==> src/rtl/fb_pkg.sv <==
// Shared constants, types and state encoding for the framebuffer write arbiter.
package fb_pkg;

    localparam int unsigned FB_W      = 320;
    localparam int unsigned FB_H      = 240;
    localparam int unsigned FB_PIXELS = 76800;
    localparam int unsigned AW        = 17;
    localparam int unsigned CW        = 8;

    // Bounds and sweep length at the widths of the signals they are compared with.
    localparam logic [8:0]  FB_W_X      = 9'd320;
    localparam logic [7:0]  FB_H_Y      = 8'd240;
    localparam logic [16:0] FB_PIXELS_A = 17'd76800;

    typedef logic [7:0]  rgb332_t;
    typedef logic [16:0] fb_addr_t;

    typedef enum logic [1:0] {
        IDLE  = 2'd0,
        CLEAR = 2'd1,
        DONE  = 2'd2
    } fb_arb_state_t;

endpackage

==> src/rtl/fb_addr_calc.sv <==
// Combinational (x,y) -> linear framebuffer address, with an on-screen flag.
// The multiply by 320 is a shift-add: y*320 = (y<<8) + (y<<6).
module fb_addr_calc
    import fb_pkg::*;
(
    input  logic [8:0] x,
    input  logic [7:0] y,
    output fb_addr_t   addr,
    output logic       in_range
);

    fb_addr_t y_ext_s;
    fb_addr_t x_ext_s;

    assign y_ext_s  = {9'd0, y};
    assign x_ext_s  = {8'd0, x};
    assign addr     = (y_ext_s << 8) + (y_ext_s << 6) + x_ext_s;
    assign in_range = (x < FB_W_X) && (y < FB_H_Y);

endmodule

==> src/rtl/fb_write_arbiter.sv <==
// Framebuffer port-A write arbiter: raster pixel stream vs. hardware clear sweep.
// Pixels write one cycle after their handshake; a clear fills every address
// with one latched colour, then pulses clear_done for one cycle.
// Optional build macro FB_CLIP_COUNT_EN adds a saturating clip_count output.
module fb_write_arbiter
    import fb_pkg::*;
(
    input  logic          aclk,
    input  logic          arstn,
    input  logic          px_valid,
    output logic          px_ready,
    input  logic [8:0]    px_x,
    input  logic [7:0]    px_y,
    input  logic [CW-1:0] px_color,
    input  logic          clear_req,
    input  logic [CW-1:0] clear_color,
    output logic          clear_busy,
    output logic          clear_done,
`ifdef FB_CLIP_COUNT_EN
    output logic [15:0]   clip_count,
`endif
    output logic          fb_wea,
    output logic [AW-1:0] fb_addra,
    output logic [CW-1:0] fb_dina
);

    fb_arb_state_t state_q, state_d;
    fb_addr_t      cnt_q, cnt_d;
    rgb332_t       fill_q, fill_d;
    logic          wea_q, wea_d;
    fb_addr_t      addr_q, addr_d;
    rgb332_t       din_q, din_d;
    logic          busy_q, busy_d;
    logic          done_q, done_d;

    fb_addr_t      px_addr_s;
    logic          px_in_range_s;

    fb_addr_calc u_addr_calc (
        .x        (px_x),
        .y        (px_y),
        .addr     (px_addr_s),
        .in_range (px_in_range_s)
    );

    // Clear has priority over a pixel offered in the same cycle; nothing is accepted in reset.
    assign px_ready = arstn && (state_q == IDLE) && !clear_req;

    // Next-state and next-output logic; the first clear write is set up on the request cycle.
    always_comb begin
        state_d = state_q;
        cnt_d   = cnt_q;
        fill_d  = fill_q;
        wea_d   = 1'b0;
        addr_d  = addr_q;
        din_d   = din_q;
        busy_d  = busy_q;
        done_d  = 1'b0;
        case (state_q)
            IDLE: begin
                if (clear_req) begin
                    state_d = CLEAR;
                    fill_d  = clear_color;
                    cnt_d   = 17'd1;
                    wea_d   = 1'b1;
                    addr_d  = 17'd0;
                    din_d   = clear_color;
                    busy_d  = 1'b1;
                end else if (px_valid) begin
                    wea_d   = px_in_range_s;
                    addr_d  = px_addr_s;
                    din_d   = px_color;
                end else begin
                    wea_d   = 1'b0;
                end
            end
            CLEAR: begin
                if (cnt_q == FB_PIXELS_A) begin
                    state_d = DONE;
                    busy_d  = 1'b0;
                    done_d  = 1'b1;
                end else begin
                    wea_d   = 1'b1;
                    addr_d  = cnt_q;
                    din_d   = fill_q;
                    cnt_d   = cnt_q + 17'd1;
                end
            end
            DONE: begin
                state_d = IDLE;
            end
            default: begin
                state_d = IDLE;
                busy_d  = 1'b0;
            end
        endcase
    end

    // State, sweep counter, fill colour and registered port-A / status outputs.
    always_ff @(posedge aclk or negedge arstn) begin
        if (!arstn) begin
            state_q <= IDLE;
            cnt_q   <= 17'd0;
            fill_q  <= 8'd0;
            wea_q   <= 1'b0;
            addr_q  <= 17'd0;
            din_q   <= 8'd0;
            busy_q  <= 1'b0;
            done_q  <= 1'b0;
        end else begin
            state_q <= state_d;
            cnt_q   <= cnt_d;
            fill_q  <= fill_d;
            wea_q   <= wea_d;
            addr_q  <= addr_d;
            din_q   <= din_d;
            busy_q  <= busy_d;
            done_q  <= done_d;
        end
    end

    assign fb_wea     = wea_q;
    assign fb_addra   = addr_q;
    assign fb_dina    = din_q;
    assign clear_busy = busy_q;
    assign clear_done = done_q;

`ifdef FB_CLIP_COUNT_EN
    logic [15:0] clip_q, clip_d;

    // Count accepted off-screen pixels, saturating; an accepted clear restarts the count.
    always_comb begin
        clip_d = clip_q;
        if ((state_q == IDLE) && clear_req) begin
            clip_d = 16'd0;
        end else if ((state_q == IDLE) && px_valid && !px_in_range_s && (clip_q != 16'hFFFF)) begin
            clip_d = clip_q + 16'd1;
        end else begin
            clip_d = clip_q;
        end
    end

    // Clip counter register.
    always_ff @(posedge aclk or negedge arstn) begin
        if (!arstn) begin
            clip_q <= 16'd0;
        end else begin
            clip_q <= clip_d;
        end
    end

    assign clip_count = clip_q;
`endif

endmodule

==> config.mk <==
export PLATFORM = asap7
export DESIGN_NAME = fb_write_arbiter
export DESIGN_NICKNAME = d
export VERILOG_FILES = /design/src/rtl/fb_pkg.sv /design/src/rtl/fb_addr_calc.sv /design/src/rtl/fb_write_arbiter.sv
export SDC_FILE = /design/constraint.sdc
export NUM_CORES = 1
export LEC_CHECK = 0
export BUFFER_PORTS_ARGS = -buffer_cell BUFx2_ASAP7_75t_R
export CELL_PAD_IN_SITES_DETAIL_PLACEMENT = 0
export CELL_PAD_IN_SITES_GLOBAL_PLACEMENT = 1
export CORE_MARGIN = 1
export CORE_UTILIZATION = 45
export CORNER = TC
export DETAILED_ROUTE_END_ITERATION = 16
export PLACE_DENSITY = 0.92
export SYNTH_ARGS = -nofsm -noshare
export SYNTH_HDL_FRONTEND = slang
export SYNTH_SLANG_ARGS = --single-unit
==> constraint.sdc <==
# times in ps, capacitances in fF
create_clock -name aclk -period 1210 [get_ports aclk]
set_clock_uncertainty 20 [all_clocks]
set_input_delay 242 -clock aclk [delete_from_list [all_inputs] [get_ports aclk]]
set_output_delay 242 -clock aclk [all_outputs]
set_load 0.5 [all_outputs]
==> report_table.html, run 1 <==
<table>
<tr><th>Metric</th><th>Value</th></tr>
<tr><th colspan="2">Run status</th></tr>
<tr><td>Run status</td><td>finished clean</td></tr>
<tr><th colspan="2">Timing</th></tr>
<tr><td>Final setup viols</td><td>0</td></tr>
<tr><td>Max Slew Vio Count</td><td>0</td></tr>
<tr><td>Endpoints failing hold</td><td>0</td></tr>
<tr><td>Worst max-slew margin expressed relative to the limit</td><td>0.424</td></tr>
<tr><td>Total negative slack</td><td>0 ps</td></tr>
<tr><td>RSZ-0062 raised after global routing</td><td>false</td></tr>
<tr><td>Final critical-path required period</td><td>about 670 ps</td></tr>
<tr><td>Upper clock frequency limit</td><td>roughly 1500 MHz</td></tr>
<tr><td>Final clock period utilization by the worst path</td><td>0.552</td></tr>
<tr><td>Transition time of the tightest slew-check pin</td><td>approximately 180 ps</td></tr>
<tr><th colspan="2">Critical path</th></tr>
<tr><td>Element type at the critical path start</td><td>primary input</td></tr>
<tr><td>Cell occurring most often along the worst timing path</td><td>BUFx2_ASAP7_75t_R</td></tr>
<tr><td>Crit-path leading delay family</td><td>buffers and inverters</td></tr>
<tr><td>Worst setup EP type</td><td>output port</td></tr>
<tr><td>Largest driver fanout on the critical path</td><td>56</td></tr>
<tr><td>Buffer and inverter count on the worst path</td><td>3</td></tr>
<tr><td>Critical-path cell with the highest stage delay</td><td>BUFx3_ASAP7_75t_R</td></tr>
<tr><td>Largest stage delay, worst path</td><td>a little over 70 ps</td></tr>
<tr><td>Critical path type</td><td>primary input to output port</td></tr>
<tr><td>Required time at the endpoint of the critical path</td><td>948 ps</td></tr>
<tr><td>Arrival time reported for the critical path endpoint</td><td>about 400 ps</td></tr>
<tr><td>Cell-by-cell trace of the critical path</td><td>BUFx2 &gt; BUFx3 &gt; AND4x1 &gt; BUFx2</td></tr>
<tr><th colspan="2">Clock tree</th></tr>
<tr><td># resized after CTS</td><td>0</td></tr>
<tr><td>CTS Root Cell</td><td>BUFx4_ASAP7_75t_R</td></tr>
<tr><td>H-tree levels</td><td>2</td></tr>
<tr><td>Cts-stage hold buffer count</td><td>0</td></tr>
<tr><td>TritonCTS Buffers</td><td>5</td></tr>
<tr><td>Post-CTS repair timing setup buffer count</td><td>0</td></tr>
<tr><td># clock sinks</td><td>55</td></tr>
<tr><td>CTS Buffer Depth</td><td>2</td></tr>
<tr><td>Clock tree from TritonCTS</td><td>built</td></tr>
<tr><td>Clock-pin slew on the worst setup and hold paths</td><td>30 ps</td></tr>
<tr><td>Clk Latency, worst-skew pair</td><td>around 60 ps</td></tr>
<tr><th colspan="2">Layout</th></tr>
<tr><td>Area growth from synthesis to layout</td><td>17.3%</td></tr>
<tr><td>Filler cells</td><td>approximately 600</td></tr>
<tr><td>N_diodes</td><td>0</td></tr>
<tr><td>Final layout net count</td><td>~520</td></tr>
<tr><td>Finished layout cell area</td><td>just over 60 µm²</td></tr>
<tr><td>Proportion of layout cells with a drive suffix above 1</td><td>0.383</td></tr>
<tr><td>Layout Utilization</td><td>0.541</td></tr>
<tr><th colspan="2">Routing</th></tr>
<tr><td>Detailed-router iteration count before antenna repair</td><td>4</td></tr>
<tr><td>Average wire per standard cell</td><td>~1.8 µm</td></tr>
<tr><td>Antenna viol nets, final</td><td>0</td></tr>
<tr><td>Final WL</td><td>about 1.0 mm</td></tr>
<tr><td>1st-iter DRT viols</td><td>130</td></tr>
<tr><td>Via density per instance</td><td>a little under 7</td></tr>
<tr><td>DRC errors left</td><td>0</td></tr>
<tr><td>Total via count in the routed design</td><td>between 3000 and 4000</td></tr>
<tr><th colspan="2">Power</th></tr>
<tr><td>Worst supply voltage drop on vdd</td><td>around 0.55 mV</td></tr>
<tr><td>Share of total power in sequential cells</td><td>0.429</td></tr>
<tr><td>Internal power consumption</td><td>~0.00006 W</td></tr>
<tr><td>Switching power as a share of total power</td><td>0.303</td></tr>
<tr><td>Gate power share</td><td>0.225</td></tr>
<tr><td>Static leakage power</td><td>48.9 nW</td></tr>
<tr><td>Clock network fraction of design power</td><td>0.346</td></tr>
<tr><td>Post-layout power</td><td>roughly 0.000087 W</td></tr>
<tr><td>Power density of the placed cells</td><td>1440 nW/µm²</td></tr>
<tr><td>Psw</td><td>between 0.00002 and 0.00003 W</td></tr>
<tr><th colspan="2">GRT</th></tr>
<tr><td>Global-route usage over all layers</td><td>0.0785</td></tr>
<tr><td>Wire length of the first global-routing pass</td><td>~1.7 mm</td></tr>
<tr><td>Vias in the first global route</td><td>3544</td></tr>
<tr><td>Largest net degree at the start of global routing</td><td>57</td></tr>
<tr><td>Leftover overflow at the end of global routing</td><td>0</td></tr>
<tr><th colspan="2">Worst hold path</th></tr>
<tr><td>Path category of the worst min-delay check</td><td>flip-flop to flip-flop</td></tr>
<tr><th colspan="2">Floorplanning</th></tr>
<tr><td>Rows</td><td>39</td></tr>
<tr><td>Vert. Die Dim</td><td>12.7 µm</td></tr>
<tr><td>Overall die width</td><td>roughly 13 µm</td></tr>
<tr><td>Die Area</td><td>about 160 µm²</td></tr>
<tr><td>Area of the core</td><td>around 110 µm²</td></tr>
<tr><td>IO Count</td><td>66</td></tr>
<tr><td>Initial cell density of the core</td><td>0.461</td></tr>
<tr><th colspan="2">Logic synthesis</th></tr>
<tr><td>Average instance area after synthesis</td><td>~0.14 µm²</td></tr>
<tr><td>Asr flop ratio synth</td><td>1.00</td></tr>
<tr><td>Portion of the post-synthesis area used by sequential elements</td><td>0.404</td></tr>
<tr><td>Library cell with the largest summed area after synthesis</td><td>DFFASRHQNx1_ASAP7_75t_R</td></tr>
<tr><td>Unique masters post-synth</td><td>33</td></tr>
<tr><td>Prevailing post-synth register cell</td><td>DFFASRHQNx1_ASAP7_75t_R</td></tr>
<tr><td>Yosys warning count</td><td>1</td></tr>
<tr><td>Share of Yosys cell area claimed by the top area cell type</td><td>0.404</td></tr>
<tr><td>Post-synthesis register bit count</td><td>55</td></tr>
<tr><td>Cells after synthesis</td><td>approximately 380</td></tr>
<tr><td>Ranking of synthesized cells by area</td><td>DFFASRHQNx1_ASAP7_75t_R (40%), AO21x1_ASAP7_75t_R (5.8%), OA21x2_ASAP7_75t_R (5.5%)</td></tr>
<tr><td>Post-synth design cell area</td><td>a little over 50 µm²</td></tr>
<tr><th colspan="2">Place</th></tr>
<tr><td>HPWL after detailed placement</td><td>just under 800 µm</td></tr>
<tr><td>I/O Buffers</td><td>65</td></tr>
<tr><td>Placed instance area</td><td>approximately 60 µm²</td></tr>
<tr><td>Weighted congestion at the end of routability-driven global placement</td><td>around 0.57</td></tr>
<tr><th colspan="2">Job</th></tr>
<tr><td>Reported max-cap violation count</td><td>0</td></tr>
</table>
==> synthesized netlist by cell type, drive strengths merged, types with 3 or more instances <==
library cell,number
OA21,28
NOR2,10
AND4,6
BUF,20
AO32,3
DFFASRHQN,55
OR2,8
XNOR2,14
OR3,10
INV,56
AO221,16
AND3,14
AND2,29
OA211,16
XOR2,13
AND5,4
OAI21,8
AO21,34
NAND2,17
==> placed cells by master (no fill, tap or decap), drive strengths merged <==
| cell | count |
|---|---|
| OAI21 | 8 |
| AO31 | 1 |
| OA211 | 16 |
| DFFASRHQN | 55 |
| OAI22 | 1 |
| OR5 | 2 |
| AND5 | 4 |
| AO22 | 1 |
| AOI21 | 2 |
| AND4 | 6 |
| AND2 | 29 |
| AO32 | 3 |
| AOI22 | 1 |
| MAJ | 2 |
| NAND2 | 17 |
| BUF | 73 |
| INV | 57 |
| AO21 | 34 |
| OR4 | 2 |
| NOR2 | 10 |
| OA22 | 1 |
| OR2 | 8 |
| XNOR2 | 14 |
| AO221 | 16 |
| TIEHI | 55 |
| AO222 | 1 |
| OR3 | 10 |
| OA21 | 28 |
| XOR2 | 13 |
| AND3 | 14 |
| FA | 2 |
==> power groups by stage <==
stage | sequential [W] | combinational, W | clock, W
global placement | 0.0000387 | 0.0000193 | 0
finish | 0.0000374 | 0.0000196 | 0.0000301
CTS | 0.0000374 | 0.0000195 | 0.0000305
global route | 0.0000374 | 0.0000206 | 0.0000318
floorplan | 0.0000387 | 0.0000145 | 0
detailed placement | 0.0000387 | 0.0000194 | 0
==> final cells by class <==
cell class / instances / area [µm²] / area share
clock buffer: 7 / 0.860 / 0.0142
tap: 78 / 2.27 / 0.0376
sequential: 55 / 20.8 / 0.344
tie: 55 / 2.41 / 0.0397
timing repair buffer: 66 / 4.83 / 0.0797
inverter: 56 / 2.45 / 0.0404
clock inverter: 1 / 0.0875 / 0.00144
multi-input combinational: 246 / 26.8 / 0.443
==> per-stage QoR <==
stage | worst slack [ps] | hold WS (ps) | instances
after floorplan | 576 | 35.2 | 432
after global placement | 532 | 37.8 | 556
after detailed placement | 524 | 38.1 | 556
after CTS | 549 | 36.9 | 564
after global routing | 534 | 38.0 | 564
final | 542 | 37.6 | 564
==> worst paths after layout <==
kind	from	end	slack, ps	cells past startpoint
setup / recovery	arstn	px_ready	542	4
hold / removal	fb_addra[14]	fb_addra[14]	38	1
setup reg to reg	cnt_q[10]	fb_addra[8]	783	7
hold reg to reg	fb_addra[14]	fb_addra[14]	38	1
max in group asynchronous	arstn	cnt_q[9]	928	2
min in group asynchronous	arstn	fb_dina[1]	199	2
==> metal layers <==
metal  routed length [µm]  global-route usage  vias up  share of wire
M1                      -                   -     1445              -
M2                    378               0.183     2095           0.36
M3                    515               0.158      269           0.50
M4                    105              0.0210       56           0.10
M5                     41              0.0234        0          0.039
M6                      0                   0        0              0
M7                      0                   0        -              0
==> flip-flops by register name, indices dropped and copies added, names as in the netlist <==
signal      cells
fill_q          8
clear_busy      1
clear_done      1
fb_dina         8
fb_wea          1
fb_addra       17
state_q         2
cnt_q          17
==> cells by family after synthesis <==
kind of cell / Yosys count / share of synthesized area
adder cells (fa/ha/maj): 4 / 0.0130
buffers and inverters: 76 / 0.0757
other: 1 / 0.000847
flip-flops: 55 / 0.404
AO/OA/AOI/OAI: 113 / 0.243
AND/OR/NAND/NOR: 102 / 0.180
XOR/XNOR: 27 / 0.0842
==> worst reg2reg max path: cells and delay by family (launching register included) <==
kind	cells	stage delay (ps)
AOI/OAI and AO/OA	4	197
and+or+nand+nor	2	87
DFF	1	77
buffers and inverters	1	27
(Power assumes the default switching activity.)
==> run 2, diff against run 1 <==
--- a/config.mk
+++ b/config.mk
@@ -5,6 +5,7 @@
 export SDC_FILE = /design/constraint.sdc
 export NUM_CORES = 1
 export LEC_CHECK = 0
+export ABC_AREA = 1
 export BUFFER_PORTS_ARGS = -buffer_cell BUFx2_ASAP7_75t_R
 export CELL_PAD_IN_SITES_DETAIL_PLACEMENT = 0
 export CELL_PAD_IN_SITES_GLOBAL_PLACEMENT = 1
==> constraint.sdc (replaced) <==
# times in ps, capacitances in fF
create_clock -name aclk -period 630 [get_ports aclk]
set_clock_uncertainty 20 [all_clocks]
set_input_delay 126 -clock aclk [delete_from_list [all_inputs] [get_ports aclk]]
set_output_delay 126 -clock aclk [all_outputs]
set_load 0.5 [all_outputs]
==> report_table.html, run 2 <==
<table>
<tr><th>Metric</th><th>Value</th></tr>
<tr><th colspan="2">Run status</th></tr>
<tr><td>Run status</td><td>finished clean (unchanged)</td></tr>
<tr><th colspan="2">Clock tree</th></tr>
<tr><td>H-tree levels</td><td>2 (unchanged)</td></tr>
<tr><td>CTS Root Cell</td><td>BUFx4_ASAP7_75t_R (unchanged)</td></tr>
<tr><td>Clock tree from TritonCTS</td><td>built (unchanged)</td></tr>
<tr><td>Post-CTS repair timing setup buffer count</td><td>0 (unchanged)</td></tr>
<tr><td>CTS Buffer Depth</td><td>2 (unchanged)</td></tr>
<tr><td>Clk Latency, worst-skew pair</td><td>60 ps (was 61 ps)</td></tr>
<tr><td># resized after CTS</td><td>0 (unchanged)</td></tr>
<tr><td>Cts-stage hold buffer count</td><td>0 (unchanged)</td></tr>
<tr><td># clock sinks</td><td>55 (unchanged)</td></tr>
<tr><td>Clock-pin slew on the worst setup and hold paths</td><td>31 ps (was 30 ps)</td></tr>
<tr><td>TritonCTS Buffers</td><td>5 (unchanged)</td></tr>
<tr><th colspan="2">Logic synthesis</th></tr>
<tr><td>Average instance area after synthesis</td><td>0.126 µm² (was 0.137 µm²)</td></tr>
<tr><td>Post-synthesis register bit count</td><td>55 (unchanged)</td></tr>
<tr><td>Asr flop ratio synth</td><td>1.00 (unchanged)</td></tr>
<tr><td>Ranking of synthesized cells by area</td><td>DFFASRHQNx1_ASAP7_75t_R (36%), NAND2x1_ASAP7_75t_R (8.4%), NOR2x1_ASAP7_75t_R (6.6%) (was DFFASRHQNx1_ASAP7_75t_R (40%), AO21x1_ASAP7_75t_R (5.8%), OA21x2_ASAP7_75t_R (5.5%))</td></tr>
<tr><td>Portion of the post-synthesis area used by sequential elements</td><td>0.358 (was 0.404)</td></tr>
<tr><td>Yosys warning count</td><td>1 (unchanged)</td></tr>
<tr><td>Prevailing post-synth register cell</td><td>DFFASRHQNx1_ASAP7_75t_R (unchanged)</td></tr>
<tr><td>Post-synth design cell area</td><td>58.3 µm² (was 51.6 µm²)</td></tr>
<tr><td>Share of Yosys cell area claimed by the top area cell type</td><td>0.358 (was 0.404)</td></tr>
<tr><td>Unique masters post-synth</td><td>32 (was 33)</td></tr>
<tr><td>Library cell with the largest summed area after synthesis</td><td>DFFASRHQNx1_ASAP7_75t_R (unchanged)</td></tr>
<tr><td>Most instantiated library cell after synthesis</td><td>INVx1_ASAP7_75t_R (unchanged)</td></tr>
<tr><td>Most numerous cell types in the synthesized netlist</td><td>INVx1_ASAP7_75t_R (77), NAND2x1_ASAP7_75t_R (56), DFFASRHQNx1_ASAP7_75t_R (55) (was INVx1_ASAP7_75t_R (56), DFFASRHQNx1_ASAP7_75t_R (55), AO21x1_ASAP7_75t_R (34))</td></tr>
<tr><td>Cells after synthesis</td><td>463 (was 378)</td></tr>
<tr><th colspan="2">Power</th></tr>
<tr><td>Worst supply voltage drop on vdd</td><td>1.03 mV (was 0.548 mV)</td></tr>
<tr><td>Static leakage power</td><td>57.2 nW (was 48.9 nW)</td></tr>
<tr><td>Power density of the placed cells</td><td>2530 nW/µm² (was 1440 nW/µm²)</td></tr>
<tr><td>Post-layout power</td><td>0.000171 W (was 0.0000871 W)</td></tr>
<tr><th colspan="2">Layout</th></tr>
<tr><td>Final layout net count</td><td>612 (was 524)</td></tr>
<tr><td>Proportion of layout cells with a drive suffix above 1</td><td>0.282 (was 0.383)</td></tr>
<tr><td>Filler cells</td><td>709 (was 603)</td></tr>
<tr><td>Most used cells in the layout excluding fill and tap cells</td><td>INVx1_ASAP7_75t_R (77), BUFx2_ASAP7_75t_R (66), NAND2x1_ASAP7_75t_R (56) (was BUFx2_ASAP7_75t_R (65), INVx1_ASAP7_75t_R (56), DFFASRHQNx1_ASAP7_75t_R (55), TIEHIx1_ASAP7_75t_R (55), AO21x1_ASAP7_75t_R (34))</td></tr>
<tr><td>Layout Utilization</td><td>0.538 (was 0.541)</td></tr>
<tr><td>Area growth from synthesis to layout</td><td>15.9% (was 17.3%)</td></tr>
<tr><td>Flip-flop and latch area</td><td>20.8 µm² (unchanged)</td></tr>
<tr><td>N_diodes</td><td>0 (unchanged)</td></tr>
<tr><td>Area taken by multi-input logic gates</td><td>32.3 µm² (was 26.8 µm²)</td></tr>
<tr><td>Finished layout cell area</td><td>67.6 µm² (was 60.6 µm²)</td></tr>
<tr><td>Leading cell type in the layout, fill and taps excluded</td><td>INVx1_ASAP7_75t_R (was BUFx2_ASAP7_75t_R)</td></tr>
<tr><th colspan="2">Routing</th></tr>
<tr><td>Antenna viol nets, final</td><td>0 (unchanged)</td></tr>
<tr><td>DRC errors left</td><td>0 (unchanged)</td></tr>
<tr><td>Via density per instance</td><td>6.40 (was 6.85)</td></tr>
<tr><td>M3 wirelength from detailed routing</td><td>599 µm (was 515 µm)</td></tr>
<tr><td>M4 routed WL</td><td>88 µm (was 105 µm)</td></tr>
<tr><td>Average wire per standard cell</td><td>1.73 µm (was 1.84 µm)</td></tr>
<tr><td>Wl on M2</td><td>395 µm (was 378 µm)</td></tr>
<tr><td>Total via count in the routed design</td><td>4196 (was 3865)</td></tr>
<tr><td>Detailed-router iteration count before antenna repair</td><td>4 (unchanged)</td></tr>
<tr><td>Final WL</td><td>1.13 mm (was 1.04 mm)</td></tr>
<tr><td>1st-iter DRT viols</td><td>46 (was 130)</td></tr>
<tr><th colspan="2">Critical path</th></tr>
<tr><td>Required time at the endpoint of the critical path</td><td>654 ps (was 948 ps)</td></tr>
<tr><td>Worst setup EP type</td><td>flip-flop (was output port)</td></tr>
<tr><td>Reg2reg start</td><td>state_q[1] (was cnt_q[10])</td></tr>
<tr><td>Element type at the critical path start</td><td>flip-flop (was primary input)</td></tr>
<tr><td>Path depth of the worst reg2reg path</td><td>7 (unchanged)</td></tr>
<tr><td>Critical path type</td><td>flip-flop to flip-flop (was primary input to output port)</td></tr>
<tr><td>End of the worst register-to-register path</td><td>fb_addra[10] (was fb_addra[8])</td></tr>
<tr><td>Arrival time reported for the critical path endpoint</td><td>449 ps (was 406 ps)</td></tr>
<tr><td>Reg2reg setup slack</td><td>204 ps (was 783 ps)</td></tr>
<tr><td>Largest driver fanout on the critical path</td><td>19 (was 56)</td></tr>
<tr><th colspan="2">Timing</th></tr>
<tr><td>Minimum setup slack in the final design</td><td>204 ps (was 542 ps)</td></tr>
<tr><td>Final setup viols</td><td>0 (unchanged)</td></tr>
<tr><td>Total negative slack</td><td>0 ps (unchanged)</td></tr>
<tr><td>Max Slew Vio Count</td><td>0 (unchanged)</td></tr>
<tr><td>Transition time of the tightest slew-check pin</td><td>178 ps (was 184 ps)</td></tr>
<tr><td>Endpoints failing hold</td><td>0 (unchanged)</td></tr>
<tr><td>Worst max-slew margin expressed relative to the limit</td><td>0.444 (was 0.424)</td></tr>
<tr><td>Upper clock frequency limit</td><td>~2300 MHz</td></tr>
<tr><td>RSZ-0062 raised after global routing</td><td>false (unchanged)</td></tr>
<tr><td>Final clock period utilization by the worst path</td><td>0.676</td></tr>
<tr><td>Final critical-path required period</td><td>about 430 ps</td></tr>
<tr><th colspan="2">GRT</th></tr>
<tr><td>Vias in the first global route</td><td>4000 (was 3544)</td></tr>
<tr><td>Leftover overflow at the end of global routing</td><td>0 (unchanged)</td></tr>
<tr><td>Largest net degree at the start of global routing</td><td>56 (was 57)</td></tr>
<tr><td>Wire length of the first global-routing pass</td><td>1.86 mm (was 1.70 mm)</td></tr>
<tr><td>Global-route usage over all layers</td><td>0.0795 (was 0.0785)</td></tr>
<tr><th colspan="2">Floorplanning</th></tr>
<tr><td>IO Count</td><td>66 (unchanged)</td></tr>
<tr><td>Rows</td><td>41 (was 39)</td></tr>
<tr><td>Die Area</td><td>179 µm² (was 162 µm²)</td></tr>
<tr><td>Vert. Die Dim</td><td>13.4 µm (was 12.7 µm)</td></tr>
<tr><td>Overall die width</td><td>13.4 µm (was 12.7 µm)</td></tr>
<tr><td>Area of the core</td><td>126 µm² (was 112 µm²)</td></tr>
<tr><td>Initial cell density of the core</td><td>0.464 (was 0.461)</td></tr>
<tr><th colspan="2">Worst hold path</th></tr>
<tr><td>Path category of the worst min-delay check</td><td>flip-flop to flip-flop (unchanged)</td></tr>
<tr><td>Worst-case hold path end point</td><td>cnt_q[11] (was fb_addra[14])</td></tr>
<tr><td>Min-delay src</td><td>cnt_q[11] (was fb_addra[14])</td></tr>
<tr><td>Worst Hold Depth</td><td>1 (unchanged)</td></tr>
<tr><th colspan="2">Place</th></tr>
<tr><td>I/O Buffers</td><td>65 (unchanged)</td></tr>
<tr><td>Place WS</td><td>144 ps (was 524 ps)</td></tr>
<tr><td>HPWL after detailed placement</td><td>886 µm (was 771 µm)</td></tr>
<tr><td>Placed instance area</td><td>66.7 µm² (was 59.6 µm²)</td></tr>
<tr><td>Weighted congestion at the end of routability-driven global placement</td><td>0.568 (was 0.571)</td></tr>
<tr><th colspan="2">Job</th></tr>
<tr><td>Reported max-cap violation count</td><td>0 (unchanged)</td></tr>
</table>
==> run 2: cell types whose count changed after synthesis, moves of 7 or more <==
cell / delta
AO32x1_ASAP7_75t_R: +13
OR3x1_ASAP7_75t_R: -7
AOI21x1_ASAP7_75t_R: +21
OA21x2_ASAP7_75t_R: -9
OA211x2_ASAP7_75t_R: -13
NAND2x1_ASAP7_75t_R: +39
OAI21x1_ASAP7_75t_R: +13
XNOR2x2_ASAP7_75t_R: -8
AO221x1_ASAP7_75t_R: -16
INVx1_ASAP7_75t_R: +21
NOR2x1_ASAP7_75t_R: +34
==> run 2: per-stage QoR <==
step / hold WS (ps) / instances
3_3_place_gp: 44.2 / 648
2_1_floorplan: 40.7 / 517
5_1_grt: 46.7 / 656
4_1_cts: 44.4 / 656
3_5_place_dp: 45.6 / 648
6_report: 44.2 / 656
==> run 2: cells by family after synthesis <==
group	after synthesis	synth area share
XOR/XNOR	24	0.0660
other	1	0.000750
AND/OR/NAND/NOR	165	0.265
AO/OA/AOI/OAI	115	0.216
adder cells (fa/ha/maj)	2	0.00700
flip-flops	55	0.358
buffers and inverters	101	0.0880
==> run 2: cell type report <==
type	count	share of cell area
clock buffers	7	0.0112
clock inverters	1	0.00151
inverters	82	0.0554
multi-input cells	306	0.477
flip-flops and latches	55	0.309
well taps	82	0.0354
tie cells	55	0.0356
repair buffers	68	0.0749
==> run 2: worst max path at each step <==
stage,startpoint,end,slack [ps],depth (start not counted)
2_1_floorplan,px_y[0],fb_addra[13],187,12
3_3_place_gp,px_y[0],fb_addra[15],150,12
3_5_place_dp,px_y[0],fb_addra[15],144,12
4_1_cts,state_q[1],fb_addra[10],208,7
5_1_grt,state_q[1],fb_addra[10],182,7
6_report,state_q[1],fb_addra[10],204,7
==> run 2: power by group <==
part / total [W] / switching [W] / internal [W]
logic: 0.0000402 / 0.0000247 / 0.0000155
registers: 0.0000750 / 0 / 0.0000750
clock network: 0.0000558 / 0.0000334 / 0.0000224
total: 0.000171 / 0.0000581 / 0.000113
==> run 2: metal layers <==
metal	vias up	share of wire	global-route usage
M1	1637	-	-
M2	2253	0.35	0.173
M3	246	0.53	0.172
M4	60	0.078	0.0178
M5	0	0.045	0.0240
M6	0	0	0
M7	-	0	0
==> run 2: worst max-delay path, cell delays in order, from the launching register on <==
cell,delay (ps)
DFFASRHQNx1_ASAP7_75t_R,114
INVx2_ASAP7_75t_R,40
NOR2x2_ASAP7_75t_R,43
NOR2x1_ASAP7_75t_R,64
INVx1_ASAP7_75t_R,50
AO21x1_ASAP7_75t_R,32
AO21x1_ASAP7_75t_R,26
AOI21x1_ASAP7_75t_R,13
==> run 3, diff against run 2 <==
--- a/config.mk
+++ b/config.mk
@@ -10,10 +10,10 @@
 export CELL_PAD_IN_SITES_DETAIL_PLACEMENT = 0
 export CELL_PAD_IN_SITES_GLOBAL_PLACEMENT = 1
 export CORE_MARGIN = 1
-export CORE_UTILIZATION = 45
+export CORE_UTILIZATION = 41
 export CORNER = TC
 export DETAILED_ROUTE_END_ITERATION = 16
-export PLACE_DENSITY = 0.92
+export PLACE_DENSITY = 0.89
 export SYNTH_ARGS = -nofsm -noshare
 export SYNTH_HDL_FRONTEND = slang
 export SYNTH_SLANG_ARGS = --single-unit
==> constraint.sdc (replaced) <==
# times in ps, capacitances in fF
create_clock -name aclk -period 350 [get_ports aclk]
set_clock_uncertainty 20 [all_clocks]
set_input_delay 70 -clock aclk [delete_from_list [all_inputs] [get_ports aclk]]
set_output_delay 70 -clock aclk [all_outputs]
set_load 0.5 [all_outputs]
==> report_table.html, run 3 (synthesis results as in run 2) <==
<table>
<tr><th>Metric</th><th>Value</th></tr>
<tr><th colspan="2">Job</th></tr>
<tr><td>Reported max-cap violation count</td><td>0 (unchanged)</td></tr>
<tr><th colspan="2">Layout</th></tr>
<tr><td>Final layout net count</td><td>634 (was 612)</td></tr>
<tr><td>Filler cells</td><td>730 (was 709)</td></tr>
<tr><td>Flip-flop and latch area</td><td>20.8 µm² (unchanged)</td></tr>
<tr><td>Proportion of layout cells with a drive suffix above 1</td><td>0.314 (was 0.282)</td></tr>
<tr><td>N_diodes</td><td>0 (unchanged)</td></tr>
<tr><td>Non-filler cells, final</td><td>682 (was 656)</td></tr>
<tr><td>Area taken by multi-input logic gates</td><td>32.3 µm² (unchanged)</td></tr>
<tr><td>Area growth from synthesis to layout</td><td>20.2% (was 15.9%)</td></tr>
<tr><td>Most used cells in the layout excluding fill and tap cells</td><td>INVx1_ASAP7_75t_R (74), BUFx2_ASAP7_75t_R (65), NAND2x1_ASAP7_75t_R (56) (was INVx1_ASAP7_75t_R (77), BUFx2_ASAP7_75t_R (66), NAND2x1_ASAP7_75t_R (56))</td></tr>
<tr><td>Leading cell type in the layout, fill and taps excluded</td><td>INVx1_ASAP7_75t_R (unchanged)</td></tr>
<tr><th colspan="2">Floorplanning</th></tr>
<tr><td>Initial cell density of the core</td><td>0.423 (was 0.464)</td></tr>
<tr><td>Rows</td><td>43 (was 41)</td></tr>
<tr><td>Vert. Die Dim</td><td>13.9 µm (was 13.4 µm)</td></tr>
<tr><td>Die Area</td><td>194 µm² (was 179 µm²)</td></tr>
<tr><td>IO Count</td><td>66 (unchanged)</td></tr>
<tr><td>Overall die width</td><td>13.9 µm (was 13.4 µm)</td></tr>
<tr><td>Area of the core</td><td>138 µm² (was 126 µm²)</td></tr>
<tr><th colspan="2">Timing</th></tr>
<tr><td>Worst max-slew margin expressed relative to the limit</td><td>0.410 (was 0.444)</td></tr>
<tr><td>RSZ-0062 raised after global routing</td><td>false (unchanged)</td></tr>
<tr><td>Max Slew Vio Count</td><td>0 (unchanged)</td></tr>
<tr><td>Final critical-path required period</td><td>326 ps</td></tr>
<tr><td>Endpoints failing hold</td><td>0 (unchanged)</td></tr>
<tr><td>Transition time of the tightest slew-check pin</td><td>189 ps (was 178 ps)</td></tr>
<tr><td>Upper clock frequency limit</td><td>between 3000 and 4000 MHz</td></tr>
<tr><td>Smallest hold slack</td><td>6.50 ps (was 44.2 ps)</td></tr>
<tr><td>Final setup viols</td><td>0 (unchanged)</td></tr>
<tr><td>Final clock period utilization by the worst path</td><td>0.932</td></tr>
<tr><th colspan="2">Clock tree</th></tr>
<tr><td>Cts-stage hold buffer count</td><td>0 (unchanged)</td></tr>
<tr><td>Clock-pin slew on the worst setup and hold paths</td><td>31 ps (about the same)</td></tr>
<tr><td>CTS Buffer Depth</td><td>2 (unchanged)</td></tr>
<tr><td>TritonCTS Buffers</td><td>5 (unchanged)</td></tr>
<tr><td>Clk Latency, worst-skew pair</td><td>60 ps (about the same)</td></tr>
<tr><td># resized after CTS</td><td>0 (unchanged)</td></tr>
<tr><td>Clock tree from TritonCTS</td><td>built (unchanged)</td></tr>
<tr><td>Post-CTS repair timing setup buffer count</td><td>0 (unchanged)</td></tr>
<tr><td># clock sinks</td><td>55 (unchanged)</td></tr>
<tr><td>H-tree levels</td><td>2 (unchanged)</td></tr>
<tr><td>CTS Root Cell</td><td>BUFx4_ASAP7_75t_R (unchanged)</td></tr>
<tr><th colspan="2">Critical path</th></tr>
<tr><td>Critical path type</td><td>flip-flop to output port (was flip-flop to flip-flop)</td></tr>
<tr><td>Reg2reg start</td><td>cnt_q[1] (was state_q[1])</td></tr>
<tr><td>Worst setup EP type</td><td>output port (was flip-flop)</td></tr>
<tr><td>End of the worst register-to-register path</td><td>fb_addra[7] (was fb_addra[10])</td></tr>
<tr><td>Path depth of the worst reg2reg path</td><td>9 (was 7)</td></tr>
<tr><td>Arrival time reported for the critical path endpoint</td><td>236 ps (was 449 ps)</td></tr>
<tr><td>Required time at the endpoint of the critical path</td><td>260 ps (was 654 ps)</td></tr>
<tr><td>Element type at the critical path start</td><td>flip-flop (unchanged)</td></tr>
<tr><td>Largest driver fanout on the critical path</td><td>16 (was 19)</td></tr>
<tr><td>Reg2reg setup slack</td><td>26 ps (was 204 ps)</td></tr>
<tr><th colspan="2">Routing</th></tr>
<tr><td>Final WL</td><td>1.14 mm (was 1.13 mm)</td></tr>
<tr><td>Average wire per standard cell</td><td>1.66 µm (was 1.73 µm)</td></tr>
<tr><td>Via density per instance</td><td>6.18 (was 6.40)</td></tr>
<tr><td>Total via count in the routed design</td><td>4214 (was 4196)</td></tr>
<tr><td>M4 routed WL</td><td>71 µm (was 88 µm)</td></tr>
<tr><td>Wl on M2</td><td>420 µm (was 395 µm)</td></tr>
<tr><td>Antenna viol nets, final</td><td>0 (unchanged)</td></tr>
<tr><td>1st-iter DRT viols</td><td>131 (was 46)</td></tr>
<tr><td>DRC errors left</td><td>0 (unchanged)</td></tr>
<tr><td>Detailed-router iteration count before antenna repair</td><td>5 (was 4)</td></tr>
<tr><td>M3 wirelength from detailed routing</td><td>585 µm (was 599 µm)</td></tr>
<tr><th colspan="2">Place</th></tr>
<tr><td>HPWL after detailed placement</td><td>916 µm (was 886 µm)</td></tr>
<tr><td>Number of cells after detailed placement</td><td>674 (was 648)</td></tr>
<tr><td>I/O Buffers</td><td>65 (unchanged)</td></tr>
<tr><td>Weighted congestion at the end of routability-driven global placement</td><td>0.550 (was 0.568)</td></tr>
<tr><th colspan="2">GRT</th></tr>
<tr><td>Vias in the first global route</td><td>4187 (was 4000)</td></tr>
<tr><td>Global-route usage over all layers</td><td>0.0749 (was 0.0795)</td></tr>
<tr><td>Wire length of the first global-routing pass</td><td>1.92 mm (was 1.86 mm)</td></tr>
<tr><td>Leftover overflow at the end of global routing</td><td>0 (unchanged)</td></tr>
<tr><td>Largest net degree at the start of global routing</td><td>56 (unchanged)</td></tr>
<tr><th colspan="2">Worst hold path</th></tr>
<tr><td>Min-delay src</td><td>clear_color[2] (was cnt_q[11])</td></tr>
<tr><td>Worst-case hold path end point</td><td>fill_q[2] (was cnt_q[11])</td></tr>
<tr><td>Worst Hold Depth</td><td>2 (was 1)</td></tr>
<tr><td>Path category of the worst min-delay check</td><td>primary input to flip-flop (was flip-flop to flip-flop)</td></tr>
<tr><th colspan="2">Power</th></tr>
<tr><td>Worst supply voltage drop on vdd</td><td>2.11 mV (was 1.03 mV)</td></tr>
<tr><td>Static leakage power</td><td>61.5 nW (was 57.2 nW)</td></tr>
<tr><td>Power density of the placed cells</td><td>4660 nW/µm² (was 2530 nW/µm²)</td></tr>
<tr><th colspan="2">Run status</th></tr>
<tr><td>Run status</td><td>finished clean (unchanged)</td></tr>
</table>
## run 3: where the power goes
| part | leakage (nW) | switching (W) | total (W) | internal, W |
|---|---|---|---|---|
| logic | 50.1 | 0.0000454 | 0.0000771 | 0.0000317 |
| registers | 9.99 | 0 | 0.000135 | 0.000135 |
| clock network | 1.36 | 0.0000626 | 0.000115 | 0.0000521 |
## run 3: critical path: stages, from the launching register on
cell                     delay (ps)
DFFASRHQNx1_ASAP7_75t_R          69
BUFx3_ASAP7_75t_R                36
AND2x2_ASAP7_75t_R               29
AND3x1_ASAP7_75t_R               24
BUFx2_ASAP7_75t_R                18
## run 3: cell type report
cell class                      count  share of cell area
Tap cell                           86              0.0358
Clock inverter                      1             0.00166
Sequential cell                    55               0.298
Timing Repair Buffer               90               0.101
Clock buffer                        7              0.0131
Tie cell                           55              0.0343
Multi-Input combinational cell    306               0.461
Inverter                           82              0.0564
## run 3: per-layer routing
metal	vias up	GRT usage	part of all wire
M5	0	0.0255	0.050
M7	-	0	0
M3	196	0.157	0.52
M2	2277	0.166	0.37
M4	60	0.0164	0.063
M6	0	0	0
M1	1681	-	-
## run 3: worst max-delay path by stage
stage	to	startpoint	slack [ps]
CTS	px_ready	state_q[1]	21
finish	px_ready	state_q[1]	24
global route	px_ready	state_q[1]	13
detailed placement	fb_addra[13]	px_y[2]	-35
global placement	fb_addra[13]	px_y[2]	-32
floorplan	fb_addra[13]	px_y[2]	-24
## run 3: per-stage QoR
stage / power (W) / setup slack, ps / utilization / instance area [µm²] / setup TNS (ps)
3_3_place_gp: 0.000216 / -32.2 / 0.500 / 69.0 / -93.5
4_1_cts: 0.000329 / 21.1 / 0.508 / 70.1 / 0
5_1_grt: 0.000338 / 12.8 / 0.508 / 70.1 / 0
6_report: 0.000327 / 23.7 / 0.508 / 70.1 / 0
2_1_floorplan: 0.000197 / -24.5 / - / 60.9 / -69.0
3_5_place_dp: 0.000217 / -35.1 / 0.500 / 69.0 / -98.1
